<file path="config.mk">
export PLATFORM = ihp-sg13g2
export DESIGN_NAME = serial_cfg_receiver
export DESIGN_NICKNAME = d
export VERILOG_FILES = /design/src/rtl/serial_cfg_receiver.sv
export SDC_FILE = /design/constraint.sdc
export NUM_CORES = 1
export LEC_CHECK = 0
export BUFFER_PORTS_ARGS = -buffer_cell sg13g2_buf_2
export CAP_MARGIN = 20
export CORE_MARGIN = 25
export CORE_UTILIZATION = 52
export CTS_BUF_LIST = sg13g2_buf_8
export DETAILED_ROUTE_END_ITERATION = 12
export PLACE_DENSITY_LB_ADDON = 0.2
export SYNTH_ARGS = -nofsm -noshare
export SYNTH_HDL_FRONTEND = slang
export SYNTH_SLANG_ARGS = --single-unit
</file>
<file path="constraint.sdc">
create_clock -name i_mainclk -period 1.3 [get_ports i_mainclk]
set_input_delay 0.065 -clock i_mainclk [delete_from_list [all_inputs] [get_ports i_mainclk]]
set_output_delay 0.065 -clock i_mainclk [all_outputs]
set_load 0.05 [all_outputs]
</file>
<file path="src/rtl/serial_cfg_receiver.sv">
// Chip-side receiver for the FPGA configuration link: oversamples sclk/sdin on
// the main clock, deserializes address+data frames and commits them to a register file.
module serial_cfg_receiver #(
  parameter int ADDR_BITS = 2,
  parameter int DATA_BITS = 3,
  parameter int TIMEOUT   = 64
) (
  input  logic                                  i_mainclk,
  input  logic                                  i_reset,
  input  logic                                  i_sclk,
  input  logic                                  i_sdin,
  output logic                                  o_ready,
  output logic                                  o_wr_pulse,
  output logic                                  o_frame_err,
  output logic [DATA_BITS-1:0]                  o_gainA1,
  output logic [(2**ADDR_BITS)*DATA_BITS-1:0]   o_cfg_bus
);

  localparam int FRAME_BITS = ADDR_BITS + DATA_BITS;
  localparam int NUM_REGS   = 2**ADDR_BITS;
  localparam int CNT_W      = $clog2(FRAME_BITS + 2);
  localparam int TMR_W      = $clog2(TIMEOUT + 1);

  localparam logic [CNT_W-1:0] CNT_FULL = CNT_W'(FRAME_BITS);
  localparam logic [CNT_W-1:0] CNT_SAT  = CNT_W'(FRAME_BITS + 1);
  localparam logic [TMR_W-1:0] TMR_LAST = TMR_W'(TIMEOUT - 1);

  localparam logic [1:0] S_IDLE  = 2'd0;
  localparam logic [1:0] S_SHIFT = 2'd1;
  localparam logic [1:0] S_CHECK = 2'd2;

  logic                  r_sclk_s1;
  logic                  r_sclk_s2;
  logic                  r_sclk_prev;
  logic                  r_sdin_s1;
  logic                  r_sdin_s2;
  logic [FRAME_BITS-1:0] r_shift;
  logic [CNT_W-1:0]      r_cnt;
  logic [TMR_W-1:0]      r_timer;
  logic [1:0]            r_state;
  logic                  r_ready;
  logic                  r_wr_pulse;
  logic                  r_frame_err;
  logic [DATA_BITS-1:0]  r_regs [NUM_REGS];

  logic                  w_rise;
  logic                  w_fall;
  logic                  w_edge;
  logic                  w_commit;
  logic [ADDR_BITS-1:0]  w_addr;
  logic [DATA_BITS-1:0]  w_data;

  assign w_rise   = ~r_sclk_prev & r_sclk_s2;
  assign w_fall   = r_sclk_prev & ~r_sclk_s2;
  assign w_edge   = w_rise | w_fall;
  assign w_addr   = r_shift[FRAME_BITS-1 -: ADDR_BITS];
  assign w_data   = r_shift[DATA_BITS-1:0];
  assign w_commit = (r_state == S_CHECK) && (r_cnt == CNT_FULL);

  // sclk and sdin share the same synchronizer depth so sampled data lines up with the edge.
  always_ff @(posedge i_mainclk) begin
    if (i_reset) begin
      r_sclk_s1   <= 1'b1;
      r_sclk_s2   <= 1'b1;
      r_sclk_prev <= 1'b1;
      r_sdin_s1   <= 1'b0;
      r_sdin_s2   <= 1'b0;
    end else begin
      r_sclk_s1   <= i_sclk;
      r_sclk_s2   <= r_sclk_s1;
      r_sclk_prev <= r_sclk_s2;
      r_sdin_s1   <= i_sdin;
      r_sdin_s2   <= r_sdin_s1;
    end
  end

  always_ff @(posedge i_mainclk) begin
    if (i_reset) begin
      r_shift     <= '0;
      r_cnt       <= '0;
      r_timer     <= '0;
      r_state     <= S_IDLE;
      r_ready     <= 1'b0;
      r_wr_pulse  <= 1'b0;
      r_frame_err <= 1'b0;
    end else begin
      r_wr_pulse <= 1'b0;
      // Shared by IDLE and SHIFT so the very first rising edge of a frame is not lost.
      if ((r_state == S_IDLE || r_state == S_SHIFT) && w_rise) begin
        r_shift <= {r_shift[FRAME_BITS-2:0], r_sdin_s2};
        if (r_cnt != CNT_SAT) begin
          r_cnt <= r_cnt + CNT_W'(1);
        end
      end
      case (r_state)
        S_IDLE: begin
          r_timer <= '0;
          if (w_edge) begin
            r_state <= S_SHIFT;
          end
        end
        S_SHIFT: begin
          if (w_edge) begin
            r_timer <= '0;
          end else if (r_timer == TMR_LAST) begin
            r_state <= S_CHECK;
          end else begin
            r_timer <= r_timer + TMR_W'(1);
          end
        end
        S_CHECK: begin
          if (r_cnt == CNT_FULL) begin
            r_ready    <= 1'b1;
            r_wr_pulse <= 1'b1;
          end else begin
            r_frame_err <= 1'b1;
          end
          r_cnt   <= '0;
          r_timer <= '0;
          r_state <= S_IDLE;
        end
        default: begin
          r_state <= S_IDLE;
        end
      endcase
    end
  end

  genvar gi;
  generate
    for (gi = 0; gi < NUM_REGS; gi++) begin : g_regs
      always_ff @(posedge i_mainclk) begin
        if (i_reset) begin
          r_regs[gi] <= '0;
        end else if (w_commit && (w_addr == ADDR_BITS'(gi))) begin
          r_regs[gi] <= w_data;
        end
      end
      assign o_cfg_bus[gi*DATA_BITS +: DATA_BITS] = r_regs[gi];
    end
  endgenerate

  assign o_gainA1    = r_regs[0];
  assign o_ready     = r_ready;
  assign o_wr_pulse  = r_wr_pulse;
  assign o_frame_err = r_frame_err;

endmodule
</file>
* Yosys cells after proc, flatten, opt, wreduce, memory -nomap -nowiden *
Memories as Yosys holds them, arrays and structs flattened.
Cells that the tools add are included.

storage, ports and cells
  bits in registers = 25
  latch bits = 0
  RAM bits = 12
  bits in read-only memories = 0
  input bits = 4
  output and inout port bits = 18
  word-level logic and storage cells = 82
  memories kept = 1

cells by class
  add/subtract/negate cells = 2
  multipliers = 0
  divide/modulo/power cells = 0
  magnitude comparators = 0
  eq/ne operators = 12
  shift operators = 0
  multiplexer cells = 26
  bitwise logic cells = 11
  reduce and logical (&&, ||, !) cells = 18

memory list
  name    depth  bits a word  read ports  clocked after Yosys merged registers in  write ports  RTL line  source
  r_regs  4      3            4           0                                        4            44        logic [DATA_BITS-1:0] r_regs [NUM_REGS];

operators by type and width
  kind                   count
  $mux W1                15
  $mux W7                2
  $pmux W7 S2            1
  $mux W3                4
  $reduce_and A2 Y1      4
  $add A7 B1 Y7 const B  1
  $eq A7 B6 Y1 const B   1
  $eq A2 B2 Y1 const B   3
  $logic_and A1 B1 Y1    6
  $mux W2                3
  $ne A3 B3 Y1 const B   2
  $reduce_or A2 Y1       3
  $or A1 B1 Y1           5
  $eq A2 B1 Y1 const B   2
  $logic_not A2 Y1       2
  $ne A2 B2 Y1 const B   2
  $not A1 Y1             4
  $pmux W2 S2            1
  $add A3 B1 Y3 const B  1
  $eq A3 B3 Y1 const B   1
  $reduce_and A3 Y1      1
  $and A1 B1 Y1          2
  $ne A2 B1 Y1 const B   1
  $reduce_bool A2 Y1     1
  $logic_or A1 B1 Y1     1

* Depth between registers and ports, before layout *
Gate-level depths: netlist of the first run.

  depth after elaboration = 7
  mapped depth = 6
  depth with buffers taken out = 5

* Worst setup path before layout of the first run *
OpenSTA, ideal clock, no wires.

  kind = reg-to-reg
  start point = register r_cnt[1]
  end point = memory r_regs[3][0] (netlist: r_regs[1][3])
  setup time = 0.118 ns
  arrival = 0.876 ns
  data required time = 1.182 ns
  path slack = 0.306 ns
  cell stages (with the launch flop) = 6
  path buffers = 0
  period minus slack after synthesis = 0.994 ns
  cells stage by stage = dfrbpq_1 nand3b_1 or3_2 inv_4 nand3_1 mux2_1

RTL lines
  element                 RTL line  source
  from (decl)             38        logic [CNT_W-1:0] r_cnt;
  from (signal assigned)  92        r_cnt <= r_cnt + CNT_W'(1);
  to (decl)               44

==> reports/metrics.yaml, run 1 <==
fin_skew_ns: 0.0009864
clkTransAtPathRegs_ns: 0.02
routed_wl_mm: 4.521
worstSkewPairLatency_ns: 0.16
rsz0062_at_grt: "no"
htree_num_levels: 3
fin_cells: 230
syn_inst: 162
gr-total-overflow: 0
synth_area_leader_cell: "dfrbpq_1"
r2r_setup_slack_ns: 0.21
synth_commonest_cells: "37 x dfrbpq_1, 16 x nor2b_1, 14 x a21oi_1, 13 x mux2_1"
synth_most_common_cell: "dfrbpq_1"
worstMarginPinSlew_ns: 0.2892
cp_max_fo: 5
wire_per_inst_um: 19.66
cp.required_ns: 1.35
post-cts-setup-buffer-count: 0
first_iter_violations: 56
hold_depth: 2
start_util_pct: 56.21
core-area_um2: 5481
antenna_found_initial: 0
register_area_um2: 1813
ys_top_cells_by_area: "dfrbpq_1 59%, mux2_1 7.7%, nor2b_1 4.7%, a21oi_1 4.1%, o21ai_1 3.5%"
clockRootBuffer: "buf_8"
die_w_um: 127.0
cts_resized: 0
finalCriticalPeriod_ns: 1.085
hold_violations: 0
startpoint_type: "flip-flop"
syn-cell-area_um2: 3081
maxSlewViolCount: 0
r2r-start: "r_cnt[1]"
nWellTaps: 0
tns_ns: 0
reg2reg_to: "r_regs[1][3]"
dp_cells: 218
grt_pass1_wl_mm: 7.495
area_growth_pct: 20.79
powerDensity_nw_per_um2: 643.8
holdBufCountCts: 0
setup_viol: 0
ant_nets: 0
antennaDiodeCount: 0
crit_type: "reg -> reg"
synthDistinctLibCells: 26
die_h_um: 127.0
cts_tree: "built"
drtPass1Iterations: 4
synth_seq_cells: 37
synth_top_area_share_pct: 58.83
whs_endpoint: "r_sdin_s1"
dr_total_vias: 1178
vdd_drop_max_mv: 4.612
ios: 22
hp-class: "in -> reg"
synth-seq-area-share_pct: 58.83
drv_fanout: 0
relSlewSlack_pct: 88.47
max_freq_mhz: 921.6
drive_above_1_share_pct: 15.65
io_buffers: 21
ys.flop_type: "dfrbpq_1"
grt_start_max_net_pins: 9
maxCapViolCount: 0
synth_warnings: 1
gp_congestion: 0.5224
cts_sinks: 37
fillCellCount: 260
cp.arrival_ns: 1.13
nNetsFinal: 233
placementRows: 19
status: "finished, final reports clean"
end_kind: "flip-flop"
syn-mean-instance-area_um2: 19.02
track_usage_pct: 4.184
worstHoldStart: "i_sdin"
die_area_um2: 16120
post_drt_via_cell_ratio: 5.122
p_leak_uw: 0.1301
numCtsBuffers: 9
multi_input_area_um2: 1094
fin_crit_sh_pct: 83.47
cts_buffer_depth: 2
dp_hpwl_mm: 3.574
drcViolationCount: 0
grt_pass1_vias: 1259
r2r_cells: 5
[per-stage QoR]
stage / total power [uW] / util, % / setup WS, ns / hold slack (ns) / instance area [um^2]
after floorplan: 1599 / - / 0.3062 / 0.1551 / 3342
after global placement: 1606 / 63.72 / 0.2377 / 0.2197 / 3493
after detailed placement: 1607 / 63.72 / 0.2222 / 0.2217 / 3493
after CTS: 2415 / 67.89 / 0.2001 / 0.04324 / 3721
after global routing: 2470 / 67.89 / 0.1249 / 0.04668 / 3721
final: 2396 / 67.89 / 0.2149 / 0.05092 / 3721
[critical path, stage by stage, from the launching register on]
cell,delay (ns)
dfrbpq_1,0.20
nand3b_1,0.13
or3_2,0.26
inv_4,0.04
nand3_1,0.17
mux2_1,0.18
[state kept, by name, indices dropped and copies added (netlist names)]
signal,flops
o_frame_err,1
o_ready,1
o_wr_pulse,1
r_cnt,3
r_regs,12
r_sclk_prev,1
r_sclk_s1,1
r_sclk_s2,1
r_sdin_s1,1
r_sdin_s2,1
r_shift,5
r_state,2
r_timer,7
[area by class of cell]
type | instances | area share, %
clock inverters | 3 | 0.4388
multi-input cells | 103 | 29.40
repair buffers | 28 | 6.485
flip-flops and latches | 37 | 48.71
inverters | 13 | 2.048
tie cells | 37 | 7.216
clock buffers | 9 | 5.705
[logic make-up after synthesis]
logic type	after synthesis	share of synthesized area, %
multiplexers	13	7.656
flip-flops	37	58.83
AND/OR/NAND/NOR	60	18.32
XOR/XNOR	3	1.413
buffers and inverters	21	5.418
AO/OA/AOI/OAI	27	8.127
other	1	0.2356
[worst max-delay path by stage]
stage | to | depth (start not counted) | from | slack, ns
finish | r_regs[1][3] | 5 | r_cnt[1] | 0.21
global route | r_regs[1][3] | 5 | r_cnt[1] | 0.12
detailed placement | r_regs[1][3] | 5 | r_cnt[1] | 0.22
global placement | r_regs[1][3] | 5 | r_cnt[1] | 0.24
CTS | r_regs[1][3] | 5 | r_cnt[1] | 0.20
floorplan | r_regs[1][3] | 5 | r_cnt[1] | 0.31
[where the power goes]
group	total [uW]	switching, uW	internal (uW)
Clock	799	285	514
Sequential	1550	4.22	1550
Combinational	47.1	32.0	15.0
[layout by cell type (no fill, tap or decap)]
cell,synthesis,layout
dfrbpq_1,37,37
tiehi,1,37
buf_2,0,21
nor2b_1,16,16
inv_1,12,15
a21oi_1,14,14
mux2_1,13,13
o21ai_1,12,12
buf_8,2,9
nor2_1,8,8
nand2_1,8,8
buf_1,6,7
or2_1,6,6
nor3_1,5,5
nor3_2,3,3
nand3_1,3,3
xnor2_1,3,3
nand2b_1,3,3
nand3b_1,2,2
nand2b_2,1,1
or3_2,1,1
inv_4,1,1
nand4_1,1,1
and2_1,1,1
nor4_1,1,1
and4_1,1,1
a221oi_1,1,1
[metal layers]
| metal | GRT usage, % | vias to the layer above | wire (um) |
|---|---|---|---|
| Metal1 | - | 665 | - |
| Metal2 | 10.16 | 502 | 2381 |
| Metal3 | 6.936 | 11 | 2105 |
| Metal4 | 0 | 0 | 34 |
| Metal5 | 0 | - | 0 |
Power figures use the tool's default switching activity.
==> inputs of run 2 (changes only) <==
clock period = 1 ns   (was 1.3 ns; I/O delays follow)
==> reports/metrics.yaml, run 2 (synthesis results as in run 1) <==
clkTransAtPathRegs_ns: 0.03
combPwrFrac_pct: 2.1
vdd_drop_max_mv: 3.713
metal4WireLength_um: 21
multi_input_area_um2: 1094
start_util_pct: 56.21
violations: "setup timing"
drv_fanout: 0
crit_type: "reg -> reg"
gr-total-overflow: 0
cp.arrival_ns: 1.07
relSlewSlack_pct: 90.47
die_area_um2: 16120
track_usage_pct: 4.634
cts_buffer_depth: 2
mostFrequentLayoutCells: "37 x tiehi, 36 x dfrbpq_1, 22 x buf_2, 21 x buf_1, 16 x nor2b_1"
intPower_uw: 2700
max_freq_mhz: 982.8
timing.final.ws_setup_ns: -0.01746
first_iter_violations: 27
fillCellCount: 273
fin_crit_sh_pct: 101.7
io_buffers: 21
largest_reg_flops: 12
place_ws_ns: -0.02666
dp_cells: 229
p_sw_share_pct: 13.91
placementRows: 19
hp-class: "in -> reg"
drcViolationCount: 0
wire_per_inst_um: 20.35
core-area_um2: 5481
htree_num_levels: 3
post_drt_via_cell_ratio: 5.122
worstMarginPinSlew_ns: 0.2390
cts_tree: "built"
tns_ns: -0.09503
grt_pass1_wl_mm: 8.121
nWellTaps: 0
cp_max_fo: 5
cp.required_ns: 1.05
dp_hpwl_mm: 3.860
register_area_um2: 1814
die_h_um: 127.0
pwr-share-seq_pct: 64.2
routed_wl_mm: 4.985
regMostFlops: "r_regs"
numCtsBuffers: 9
pwr-share-clk_pct: 33.6
dr_total_vias: 1255
die_w_um: 127.0
setup_viol: 10
worstSkewPairLatency_ns: 0.17
antenna_found_initial: 0
clockRootBuffer: "buf_8"
whs_ns: 0.03316
fin_cells: 245
antennaDiodeCount: 0
status: "finished with violations"
grt_pass1_vias: 1322
p_leak_uw: 0.1212
powerDensity_nw_per_um2: 818.0
area_growth_pct: 24.44
ios: 22
cts_sinks: 37
rsz0062_at_grt: "yes"
grt_start_max_net_pins: 9
drive_above_1_share_pct: 15.51
maxCapViolCount: 0
gp_congestion: 0.5182
ant_nets: 0
top_regs: "r_regs (12), r_timer (7), r_shift (5)"
wl_metal2_mm: 2.710
netSwitchingPower_uw: 436.3
nNetsFinal: 248
final_common_cell: "tiehi"
maxSlewViolCount: 0
fin_skew_ns: 0.001897
drtPass1Iterations: 4
end_kind: "flip-flop"
wl_metal3_mm: 2.253
finalCriticalPeriod_ns: 1.017
hold_violations: 0
startpoint_type: "flip-flop"
run 2: cell count changes in the layout (fill, tap and decap cells not counted), sizes merged:
cell,before,now
buf,37,52
run 2: metrics by stage:
stage	cell area, um^2	total power [uW]	util [%]
5_1_grt	3834	3230	69.94
2_1_floorplan	3342	2078	-
6_report	3834	3136	69.94
3_3_place_gp	3573	2091	65.18
3_5_place_dp	3573	2094	65.18
4_1_cts	3808	3150	69.48
run 2: layout make-up:
| cell class | count | area share [%] |
|---|---|---|
| Clock inverter | 3 | 0.4259 |
| Sequential cell | 37 | 47.33 |
| Timing Repair Buffer | 43 | 9.181 |
| Multi-Input combinational cell | 103 | 28.54 |
| Inverter | 13 | 1.988 |
| Tie cell | 37 | 7.004 |
| Clock buffer | 9 | 5.537 |
run 2: critical path: stages (launching register included):
cell and delay [ns]:
dfrbpq_1 0.19, nand3b_1 0.11, or3_2 0.24, inv_4 0.04, nand3_1 0.16, mux2_1 0.17
run 2: worst paths after layout:
kind                                      to  cells past startpoint       from  slack [ns]
worst min register to register     r_sdin_s2                      1  r_sdin_s1        0.26
worst max register to register  r_regs[1][3]                      5   r_cnt[2]       -0.02
worst max-delay path            r_regs[1][3]                      5   r_cnt[2]       -0.02
worst min-delay path               r_sdin_s1                      2     i_sdin        0.03
run 2: power groups by stage:
stage / Clock (uW) / Combinational [uW] / Sequential (uW)
floorplan: 0 / 49.2 / 2030
global placement: 0 / 61.7 / 2030
detailed placement: 0 / 63.5 / 2030
CTS: 1070 / 63.8 / 2010
global route: 1140 / 77.4 / 2010
finish: 1050 / 67.3 / 2010
run 2: per-layer routing:
layer	vias up	share of wire (%)	global-route usage (%)
Metal3	6	45	6.913
Metal4	0	0.42	0
Metal2	550	54	12.25
Metal1	699	-	-
Metal5	-	0	0
run 2: repair_timing:
| item | 4_1_cts | 5_1_grt |
|---|---|---|
| setup buffers | 1 | 3 |
| gates resized for setup | 0 | 2 |
| pin swaps | 1 | 0 |
| endpoints found under the setup margin | 12 | 14 |
| hold buffers | 0 | 0 |
==> inputs of run 3 (changes only) <==
--- a/config.mk
+++ b/config.mk
@@ -13,3 +13,3 @@
 export DETAILED_ROUTE_END_ITERATION = 12
-export PLACE_DENSITY_LB_ADDON = 0.2
+export PLACE_DENSITY = 0.72
 export SYNTH_ARGS = -nofsm -noshare
==> constraint.sdc (replaced) <==
create_clock -name i_mainclk -period 1 [get_ports i_mainclk]
set_input_delay 0.2 -clock i_mainclk [delete_from_list [all_inputs] [get_ports i_mainclk]]
set_output_delay 0.2 -clock i_mainclk [all_outputs]
set_load 0.05 [all_outputs]
==> reports/metrics.yaml, run 3 (synthesis results as in run 1) <==
status: "finished with violations"
violations: "setup timing"
drive_above_1_share_pct: 17.74
hold_violations: 0
ios: 22
drtPass1Iterations: 4
relSlewSlack_pct: 91.68
vdd_drop_max_mv: 7.168
cp.arrival_ns: 1.08
finalCriticalPeriod_ns: 1.027
nWellTaps: 0
die_w_um: 127.0
cts_sinks: 37
fin_skew_ns: 0.001983
htree_num_levels: 3
gr-total-overflow: 0
dp_cells: 233
p_sw_share_pct: 13.98
pwr-share-clk_pct: 33.7
clkTransAtPathRegs_ns: 0.03
cp_max_fo: 5
antennaDiodeCount: 0
hold_depth: 2
clockRootBuffer: "buf_8"
regMostFlops: "r_regs"
startpoint_type: "flip-flop"
ant_nets: 0
end_kind: "flip-flop"
maxSlewViolCount: 0
p_leak_uw: 0.1217
area_growth_pct: 26.03
p_total_uw: 3141
start_util_pct: 56.21
setup_viol: 5
rsz0062_at_grt: "yes"
powerDensity_nw_per_um2: 809.0
worstSkewPairLatency_ns: 0.17
antenna_found_initial: 0
nNetsFinal: 251
worstMarginPinSlew_ns: 0.2087
netSwitchingPower_uw: 439.3
drv_fanout: 0
cp.required_ns: 1.05
fin_cells: 248
first_iter_violations: 31
grt_start_max_net_pins: 9
timing.final.ws_setup_ns: -0.02676
intPower_uw: 2702
r2r_cells: 4
hp-class: "in -> reg"
max_freq_mhz: 973.9
crit_type: "reg -> reg"
fin_crit_sh_pct: 102.7
grt_pass1_vias: 1355
place_ws_ns: -0.07850
routed_wl_mm: 4.911
largest_reg_flops: 12
mostFrequentLayoutCells: "37 x tiehi, 36 x dfrbpq_1, 25 x buf_2, 20 x buf_1, 16 x nor2b_1"
cts_tree: "built"
die_h_um: 127.0
grt_pass1_wl_mm: 8.071
pwr-share-seq_pct: 64.1
combPwrFrac_pct: 2.2
die_area_um2: 16120
track_usage_pct: 4.602
gp_congestion: 0.5023
dr_total_vias: 1279
core-area_um2: 5481
cts_buffer_depth: 2
top_regs: "r_regs (12), r_timer (7), r_shift (5)"
wire_per_inst_um: 19.80
holdBufCountCts: 0
placementRows: 19
tns_ns: -0.07366
drcViolationCount: 0
final_common_cell: "tiehi"
maxCapViolCount: 0
dp_hpwl_mm: 3.798
post_drt_via_cell_ratio: 5.157
io_buffers: 21
numCtsBuffers: 9
==> run 3: worst paths after layout <==
kind | startpoint | endpoint | slack [ns]
max | r_cnt[1] | r_regs[0][5] | -0.03
min | i_sdin | r_sdin_s1 | 0.19
max reg2reg | r_cnt[1] | r_regs[0][5] | -0.03
min reg2reg | r_sdin_s1 | r_sdin_s2 | 0.26
==> run 3: layout make-up <==
| class | count | area [um^2] |
|---|---|---|
| timing repair buffer | 46 | 386.5 |
| fill | 258 | 1598 |
| clock inverter | 3 | 16.33 |
| clock buffer | 9 | 212.3 |
| multi-input combinational | 103 | 1109 |
| inverter | 13 | 76.20 |
| sequential | 37 | 1814 |
| tie | 37 | 268.5 |
==> run 3: worst max-delay path, stage by stage (launching register included) <==
cell and delay (ns):
dfrbpq_2 0.18, nand3b_1 0.11, or3_2 0.24, nor3_2 0.16, mux2_1 0.21
==> run 3: per-stage QoR <==
| stage | area (um^2) | hold slack (ns) | utilization (%) |
|---|---|---|---|
| floorplan | 3342 | 0.2464 | - |
| global placement | 3605 | 0.2533 | 65.77 |
| detailed placement | 3605 | 0.2550 | 65.77 |
| CTS | 3863 | 0.1838 | 70.47 |
| global route | 3883 | 0.1904 | 70.84 |
| finish | 3883 | 0.1894 | 70.84 |
==> run 3: what timing repair did <==
action                                  4_1_cts  5_1_grt
resized for setup                             0        5
setup buffers                                 3        0
endpoints found under the setup margin       12       18
pin swaps                                     4        3
==> run 3: layer usage <==
metal   wire (um)  global-route usage, %  up-vias
Metal5          0                      0        -
Metal4         63                      0        0
Metal3       2230                  7.471       12
Metal2       2618                  11.38      565
Metal1          -                      -      702
==> run 3: power by group through the flow <==
stage                     Combinational, uW  Sequential [uW]  Clock, uW
after CTS                              67.6             2010       1080
after global placement                 64.1             2030          0
final                                  70.3             2010       1060
after detailed placement               67.2             2030          0
after floorplan                        49.2             2030          0
after global routing                   80.1             2010       1140
